[config.mk]
export PLATFORM = ihp-sg13g2
export DESIGN_NAME = hazard_ctrl_flat
export DESIGN_NICKNAME = d
export VERILOG_FILES = /design/src/rtl/hazard_ctrl_if.sv /design/src/rtl/hazard_ctrl.sv /design/src/flat_wrapper.sv
export SDC_FILE = /design/constraint.sdc
export NUM_CORES = 1
export LEC_CHECK = 0
export BUFFER_PORTS_ARGS = -buffer_cell sg13g2_buf_4
export CORE_MARGIN = 20
export CORE_UTILIZATION = 40
export DETAILED_ROUTE_END_ITERATION = 10
export PLACE_DENSITY = 0.75
export SYNTH_ARGS = -nofsm -noshare
export SYNTH_HDL_FRONTEND = slang
export SYNTH_SLANG_ARGS = --single-unit
[constraint.sdc]
create_clock -name clk -period 5.2 [get_ports clk]
set_input_delay 1.04 -clock clk [delete_from_list [all_inputs] [get_ports clk]]
set_output_delay 1.04 -clock clk [all_outputs]
set_load 0.02 [all_outputs]
[src/rtl/hazard_ctrl_if.sv]
// Hazard controller bundle: the four stage instruction registers coming in
// from the datapath and the stall / busy / forwarding selects going back out.
// The datapath side uses the master modport, the hazard controller the slave.
interface hazard_ctrl_if;
   logic [31:0] InstrD;
   logic [31:0] InstrE;
   logic [31:0] InstrM;
   logic [31:0] InstrW;
   logic        Stall;
   logic        MduBusy;
   logic [1:0]  FwdRsD;
   logic [1:0]  FwdRtD;
   logic [1:0]  FwdRsE;
   logic [1:0]  FwdRtE;
   logic        FwdRtM;
   logic [31:0] StallCnt;

   modport master (
      output InstrD, InstrE, InstrM, InstrW,
      input  Stall, MduBusy, FwdRsD, FwdRtD, FwdRsE, FwdRtE, FwdRtM, StallCnt
   );

   modport slave (
      input  InstrD, InstrE, InstrM, InstrW,
      output Stall, MduBusy, FwdRsD, FwdRtD, FwdRsE, FwdRtE, FwdRtM, StallCnt
   );
endinterface

[src/rtl/hazard_ctrl.sv]
// Hazard controller for the 5-stage MIPS pipeline (F/D/E/M/W).
// Decides D-stage stalls by comparing operand Tuse against producer Tnew,
// generates every forwarding select, and tracks the multi-cycle MDU in E.
// Optional: define HAZARD_PERF_EN to build a 32-bit stall-cycle counter
// on StallCnt; without it StallCnt is a constant zero.
module hazard_ctrl #(
   parameter int unsigned MULT_CYCLES = 5,
   parameter int unsigned DIV_CYCLES  = 10,
   parameter int unsigned CNT_W       = 4
) (
   input logic          clk,
   input logic          reset,
   hazard_ctrl_if.slave hz
);

   // Everything the hazard logic needs to know about one instruction.
   typedef struct packed {
      logic       rs_used;
      logic       rt_used;
      logic [1:0] tuse_rs;
      logic [1:0] tuse_rt;
      logic [4:0] rs;
      logic [4:0] rt;
      logic [4:0] dest;
      logic [1:0] tnew_e;
      logic       is_lw;
      logic       is_jal;
      logic       is_mdu_start;
      logic       is_div;
      logic       is_mdu_any;
   } dec_t;

   // Unsupported opcodes fall through as nops: no reads, no writes.
   function automatic dec_t decode(input logic [31:0] instr);
      dec_t       d;
      logic [5:0] op;
      logic [5:0] funct;
      op           = instr[31:26];
      funct        = instr[5:0];
      d            = '0;
      d.rs         = instr[25:21];
      d.rt         = instr[20:16];
      case (op)
         6'h00: begin
            case (funct)
               6'h21, 6'h23: begin
                  d.rs_used = 1'b1;
                  d.rt_used = 1'b1;
                  d.tuse_rs = 2'd1;
                  d.tuse_rt = 2'd1;
                  d.dest    = instr[15:11];
                  d.tnew_e  = 2'd1;
               end
               6'h08: begin
                  d.rs_used = 1'b1;
                  d.tuse_rs = 2'd0;
               end
               6'h18, 6'h19, 6'h1A, 6'h1B: begin
                  d.rs_used      = 1'b1;
                  d.rt_used      = 1'b1;
                  d.tuse_rs      = 2'd1;
                  d.tuse_rt      = 2'd1;
                  d.is_mdu_start = 1'b1;
                  d.is_div       = funct[1];
                  d.is_mdu_any   = 1'b1;
               end
               6'h10, 6'h12: begin
                  d.dest       = instr[15:11];
                  d.tnew_e     = 2'd1;
                  d.is_mdu_any = 1'b1;
               end
               6'h11, 6'h13: begin
                  d.rs_used    = 1'b1;
                  d.tuse_rs    = 2'd1;
                  d.is_mdu_any = 1'b1;
               end
               default: d.is_mdu_any = 1'b0;
            endcase
         end
         6'h0D, 6'h0F: begin
            d.rs_used = 1'b1;
            d.tuse_rs = 2'd1;
            d.dest    = instr[20:16];
            d.tnew_e  = 2'd1;
         end
         6'h23: begin
            d.rs_used = 1'b1;
            d.tuse_rs = 2'd1;
            d.dest    = instr[20:16];
            d.tnew_e  = 2'd2;
            d.is_lw   = 1'b1;
         end
         6'h2B: begin
            d.rs_used = 1'b1;
            d.rt_used = 1'b1;
            d.tuse_rs = 2'd1;
            d.tuse_rt = 2'd2;
         end
         6'h04: begin
            d.rs_used = 1'b1;
            d.rt_used = 1'b1;
            d.tuse_rs = 2'd0;
            d.tuse_rt = 2'd0;
         end
         6'h03: begin
            d.dest   = 5'd31;
            d.tnew_e = 2'd0;
            d.is_jal = 1'b1;
         end
         default: d.rs_used = 1'b0;
      endcase
      // Writes to $0 are discarded, so they never act as a producer.
      if (d.dest == 5'd0) begin
         d.tnew_e = 2'd0;
      end
      return d;
   endfunction

   dec_t dec_d;
   dec_t dec_e;
   dec_t dec_m;
   dec_t dec_w;

   logic [1:0]       tnew_m;
   logic             stall_data;
   logic             stall_mdu;
   logic             stall;
   logic             mdu_busy;
   logic [CNT_W-1:0] cnt_d;
   logic [CNT_W-1:0] cnt_q;
   logic             unused_dec_bits;

   assign dec_d = decode(hz.InstrD);
   assign dec_e = decode(hz.InstrE);
   assign dec_m = decode(hz.InstrM);
   assign dec_w = decode(hz.InstrW);

   // Not every decoded field is needed in every stage.
   assign unused_dec_bits = ^{dec_d, dec_e, dec_m, dec_w};

   // A load still in M has one cycle to go; everything else in M is ready.
   assign tnew_m = {1'b0, dec_m.is_lw};

   // D-stage stall: an operand is needed before its producer in E or M has it.
   always_comb begin
      stall_data = 1'b0;
      if (dec_d.rs_used && dec_d.rs != 5'd0) begin
         if (dec_e.dest == dec_d.rs && dec_d.tuse_rs < dec_e.tnew_e) stall_data = 1'b1;
         if (dec_m.dest == dec_d.rs && dec_d.tuse_rs < tnew_m)       stall_data = 1'b1;
      end
      if (dec_d.rt_used && dec_d.rt != 5'd0) begin
         if (dec_e.dest == dec_d.rt && dec_d.tuse_rt < dec_e.tnew_e) stall_data = 1'b1;
         if (dec_m.dest == dec_d.rt && dec_d.tuse_rt < tnew_m)       stall_data = 1'b1;
      end
   end

   // The MDU counts as busy already in the cycle its start instruction sits in E.
   assign mdu_busy  = (cnt_q != '0) || dec_e.is_mdu_start;
   assign stall_mdu = dec_d.is_mdu_any && mdu_busy;
   assign stall     = stall_data || stall_mdu;

   assign hz.Stall   = stall;
   assign hz.MduBusy = mdu_busy;

   // D-stage forwarding: only a jal in E has its value ready; M skips loads.
   always_comb begin
      hz.FwdRsD = 2'd0;
      hz.FwdRtD = 2'd0;
      if (dec_d.rs_used && dec_d.rs != 5'd0) begin
         if (dec_e.is_jal && dec_e.dest == dec_d.rs)         hz.FwdRsD = 2'd1;
         else if (dec_m.dest == dec_d.rs && tnew_m == 2'd0) hz.FwdRsD = 2'd2;
         else if (dec_w.dest == dec_d.rs)                    hz.FwdRsD = 2'd3;
      end
      if (dec_d.rt_used && dec_d.rt != 5'd0) begin
         if (dec_e.is_jal && dec_e.dest == dec_d.rt)         hz.FwdRtD = 2'd1;
         else if (dec_m.dest == dec_d.rt && tnew_m == 2'd0) hz.FwdRtD = 2'd2;
         else if (dec_w.dest == dec_d.rt)                    hz.FwdRtD = 2'd3;
      end
   end

   // E-stage forwarding: M (non-load) beats W.
   always_comb begin
      hz.FwdRsE = 2'd0;
      hz.FwdRtE = 2'd0;
      if (dec_e.rs_used && dec_e.rs != 5'd0) begin
         if (dec_m.dest == dec_e.rs && tnew_m == 2'd0) hz.FwdRsE = 2'd2;
         else if (dec_w.dest == dec_e.rs)               hz.FwdRsE = 2'd3;
      end
      if (dec_e.rt_used && dec_e.rt != 5'd0) begin
         if (dec_m.dest == dec_e.rt && tnew_m == 2'd0) hz.FwdRtE = 2'd2;
         else if (dec_w.dest == dec_e.rt)               hz.FwdRtE = 2'd3;
      end
   end

   // M-stage store data can only come from W.
   always_comb begin
      hz.FwdRtM = 1'b0;
      if (dec_m.rt_used && dec_m.rt != 5'd0 && dec_w.dest == dec_m.rt) begin
         hz.FwdRtM = 1'b1;
      end
   end

   // MDU busy counter: a start in E always (re)loads, otherwise count down.
   always_comb begin
      cnt_d = cnt_q;
      if (dec_e.is_mdu_start) begin
         cnt_d = dec_e.is_div ? CNT_W'(DIV_CYCLES) : CNT_W'(MULT_CYCLES);
      end else if (cnt_q != '0) begin
         cnt_d = cnt_q - CNT_W'(1);
      end
   end

   // MDU busy counter register.
   always_ff @(posedge clk) begin
      if (reset) begin
         cnt_q <= '0;
      end else begin
         cnt_q <= cnt_d;
      end
   end

`ifdef HAZARD_PERF_EN
   logic [31:0] stall_cnt_d;
   logic [31:0] stall_cnt_q;

   // Count stalled cycles, wrapping naturally at 32 bits.
   always_comb begin
      stall_cnt_d = stall_cnt_q;
      if (stall) begin
         stall_cnt_d = stall_cnt_q + 32'd1;
      end
   end

   // Stall-cycle counter register.
   always_ff @(posedge clk) begin
      if (reset) begin
         stall_cnt_q <= '0;
      end else begin
         stall_cnt_q <= stall_cnt_d;
      end
   end

   assign hz.StallCnt = stall_cnt_q;
`else
   assign hz.StallCnt = 32'h0;
`endif

endmodule

[src/flat_wrapper.sv]
// flat-port wrapper written by rule: the top's interface ports become plain ports
module hazard_ctrl_flat 
#(
   parameter int unsigned MULT_CYCLES = 5,
   parameter int unsigned DIV_CYCLES  = 10,
   parameter int unsigned CNT_W       = 4
)
  (clk, reset, hz_InstrD, hz_InstrE, hz_InstrM, hz_InstrW, hz_Stall, hz_MduBusy, hz_FwdRsD, hz_FwdRtD, hz_FwdRsE, hz_FwdRtE, hz_FwdRtM, hz_StallCnt);
  hazard_ctrl_if hz_i ();
  input logic clk;
  input logic reset;
  input wire logic [$bits(hz_i.InstrD)-1:0] hz_InstrD;
  input wire logic [$bits(hz_i.InstrE)-1:0] hz_InstrE;
  input wire logic [$bits(hz_i.InstrM)-1:0] hz_InstrM;
  input wire logic [$bits(hz_i.InstrW)-1:0] hz_InstrW;
  output wire logic [$bits(hz_i.Stall)-1:0] hz_Stall;
  output wire logic [$bits(hz_i.MduBusy)-1:0] hz_MduBusy;
  output wire logic [$bits(hz_i.FwdRsD)-1:0] hz_FwdRsD;
  output wire logic [$bits(hz_i.FwdRtD)-1:0] hz_FwdRtD;
  output wire logic [$bits(hz_i.FwdRsE)-1:0] hz_FwdRsE;
  output wire logic [$bits(hz_i.FwdRtE)-1:0] hz_FwdRtE;
  output wire logic [$bits(hz_i.FwdRtM)-1:0] hz_FwdRtM;
  output wire logic [$bits(hz_i.StallCnt)-1:0] hz_StallCnt;
  assign hz_i.InstrD = hz_InstrD;
  assign hz_i.InstrE = hz_InstrE;
  assign hz_i.InstrM = hz_InstrM;
  assign hz_i.InstrW = hz_InstrW;
  assign hz_Stall = hz_i.Stall;
  assign hz_MduBusy = hz_i.MduBusy;
  assign hz_FwdRsD = hz_i.FwdRsD;
  assign hz_FwdRtD = hz_i.FwdRtD;
  assign hz_FwdRsE = hz_i.FwdRsE;
  assign hz_FwdRtE = hz_i.FwdRtE;
  assign hz_FwdRtM = hz_i.FwdRtM;
  assign hz_StallCnt = hz_i.StallCnt;
  hazard_ctrl #(.MULT_CYCLES(MULT_CYCLES), .DIV_CYCLES(DIV_CYCLES), .CNT_W(CNT_W)) u_core (.clk(clk), .reset(reset), .hz(hz_i));
endmodule
==> impl_metrics.csv <==
group,metric,value,unit
power_and_ir_drop,static-leakage-power,245,nW
drt,detail-route-antenna-nets,0,
setup_path,timing.critical_path.arrival,2.68,ns
grt,groute.layer.metal2.usage,0.202,
grt,grt_start_max_net_pins,8,
timing,report.final.hold_viol_count,0,
timing,unrepaired_setup_endpoints_after_global_routing,"no",
cts,worst_setup_hold_path_clk_slew,0.03,ns
floorplanning,floorplan.rows,24,
floorplanning,design.portCount,173,
setup_path,path_class,"in2out",
floorplanning,chipWidth,134,um
cts,cts.repair.resized,0,
drt,vias,2384,
finish,nNetsFinal,552,
synth,syn-cell-area,3520,um^2
timing,finalWorstPathRequiredPeriod,3.72,ns
drt,wirelength,10600,um
power_and_ir_drop,ir_drop,0.00101,V
finish,num-fill-cells,528,
cts,clock_tree_from_tritoncts,"built",
cts,clock_root_buffer,"buf_4",
cts,clk_path_buf_depth,2,
placed_design,place.detailed.hpwl,9570,um
cts,cts_num_sinks,4,
placed_design,place.gp.congestion,0.541,
finish,seq_area,196,um^2
grt,global_route.usage.metal4,0,
cts,cts-hold-fix-buffers,0,
setup_path,start_kind,"primary input",
timing,timing_worst_slew_pin_value,0.605,ns
floorplanning,core-area,8490,um^2
min_path,worst_hold_path_type,"reg2reg",
timing,final.setup.tns,0,ns
setup_path,timing.critical_path.fanout_max,5,
timing,count_of_final_max_slew_check_failures,0,
synth,synth_top_area_cells,"xnor2_1 11%, xor2_1 9.9%, buf_1 6.8%",
timing,final.hold.worst_slack,0.344,ns
setup_path,critical_path_rt,4.16,ns
job,maxCapViolCount,0,
floorplanning,initial_core_util,0.415,
drt,routed_via_density,5.68,
synth,sequential_cell_area_fraction_in_the_yosys_report,0.0557,
cts,total_number_of_h_tree_levels,1,
finish,flow.area_growth_from_synthesis,42.3,%
timing,setup-violations-final,0,
floorplanning,num_tap_cells,0,
outcome,run_status,"finished, final reports clean",
synth,syn_area_per_cell,11.1,um^2
floorplanning,floorplan.die.height,134,um
timing,clock-skew-final,0.000625,ns
synth,yosys_warning_count,1,
synth,yosys_register_bits,4,
synth,yosys-top-cells-count,"33 x buf_1, 26 x xnor2_1, 24 x xor2_1",
grt,grt_usage,0.0787,
grt,grt_most_used_layer,"Metal2",
grt,grt_first_pass_wirelength,16000,um
synth,synth.most_common_cell,"buf_1",
grt,grtUsagemetal3,0.123,
drt,detail_route.iter0.violations,113,
synth,synthDominantCellAreaShare,0.107,
timing,fanout_violations,0,
grt,gr-total-overflow,0,
finish,largest_register_ff_count,4,
setup_path,end_kind,"output pin",
finish,multi_input_area,2950,um^2
cts,cts_setup_buffers,0,
drt,post-route-drc-count,0,
grt,grt_pass1_vias,2458,
synth,synthDistinctLibCells,35,
finish,layout_top_registers,"u_core.cnt_q (4)",
synth,synth_flop_cell,"dfrbpq_1",
grt,antenna_found_initial,0,
cts,cts-buffers-inserted,3,
synth,post-synth-top-area-cell,"xnor2_1",
finish,largest-register,"u_core.cnt_q",
synth,netlist_instances,318,
timing,final_min_period_over_clock_period,0.715,
drt,detail_route.wl_per_cell,25.2,um
power_and_ir_drop,power.density,34.8,nW/um^2
finish,final_core_utilization,0.590,
finish,final_layout_size_suffix_gt1_frac,0.286,
timing,max-slew-margin-rel,0.759,
timing,max_clock_freq,269,MHz
drt,detailed_routing_iterations_pass_1,4,
placed_design,portBuffers,103,
floorplanning,die-area,17900,um^2
finish,num_antenna_cells,0,
cts,clk_latency,0.16,ns
[layout by cell type (no fill, tap or decap), types with 8 or more instances in the layout]
master / n
nand3_1: 14
xnor2_1: 26
nand3b_1: 10
nor2b_1: 16
o21ai_1: 18
nand2_1: 18
inv_1: 12
nand4_1: 8
a21oi_1: 18
tielo: 32
nor3_1: 14
buf_4: 106
a221oi_1: 15
xor2_1: 24
nor4_1: 12
nor2_1: 13
[through the flow]
step	setup WS (ns)	cell area [um^2]	power [mW]	cells
final	1.48	5010	0.174	420
after floorplan	1.90	3770	0.0928	352
after global routing	1.33	5010	0.185	420
after CTS	1.48	5010	0.173	420
after detailed placement	1.48	4970	0.143	417
after global placement	1.48	4970	0.141	417
[kinds of logic (layout without fill, tap and decap cells)]
group / Yosys count / count (layout) / share of synthesized area
compound gates: 60 / 60 / 0.184
other cells: 2 / 36 / 0.00412
mux: 3 / 3 / 0.0155
flops: 4 / 4 / 0.0557
xor+xnor: 50 / 50 / 0.206
buf+inv: 50 / 118 / 0.103
simple gates: 149 / 149 / 0.432
[final cells by class]
type,count,share of cell area
Multi-Input combinational cell,262,0.589
Clock buffer,3,0.00869
Inverter,12,0.0130
Timing Repair Buffer,103,0.298
Tie cell,36,0.0522
Sequential cell,4,0.0391
[path summary, 6_finish.rpt]
path	startpoint	end	slack, ns	depth (start not counted)
setup / recovery	hz_InstrW[30]	hz_FwdRtD[1]	1.48	10
setup reg to reg	u_core.cnt_q[0]	u_core.cnt_q[1]	4.38	5
hold reg to reg	u_core.cnt_q[3]	u_core.cnt_q[3]	0.34	2
hold / removal	u_core.cnt_q[3]	u_core.cnt_q[3]	0.34	2
[where the power goes]
group          total, mW  switching, mW  internal, mW
combinational      0.103         0.0480        0.0545
sequential        0.0417      0.0000154        0.0417
clock             0.0299        0.00884        0.0209
[layer usage]
| layer | vias to the layer above | wire length (um) |
|---|---|---|
| Metal1 | 1292 | - |
| Metal2 | 1059 | 5540 |
| Metal3 | 33 | 4820 |
| Metal4 | 0 | 206 |
| Metal5 | - | 0 |
[worst max-delay path: stages]
cell      delay [ns]
buf_4           0.06
nor4_1          0.21
nand2_1         0.09
nor2_1          0.18
a221oi_1        0.32
xnor2_1         0.17
nor3_1          0.17
nand3_1         0.11
a221oi_1        0.19
buf_4           0.15
(Power assumes the default switching activity.)
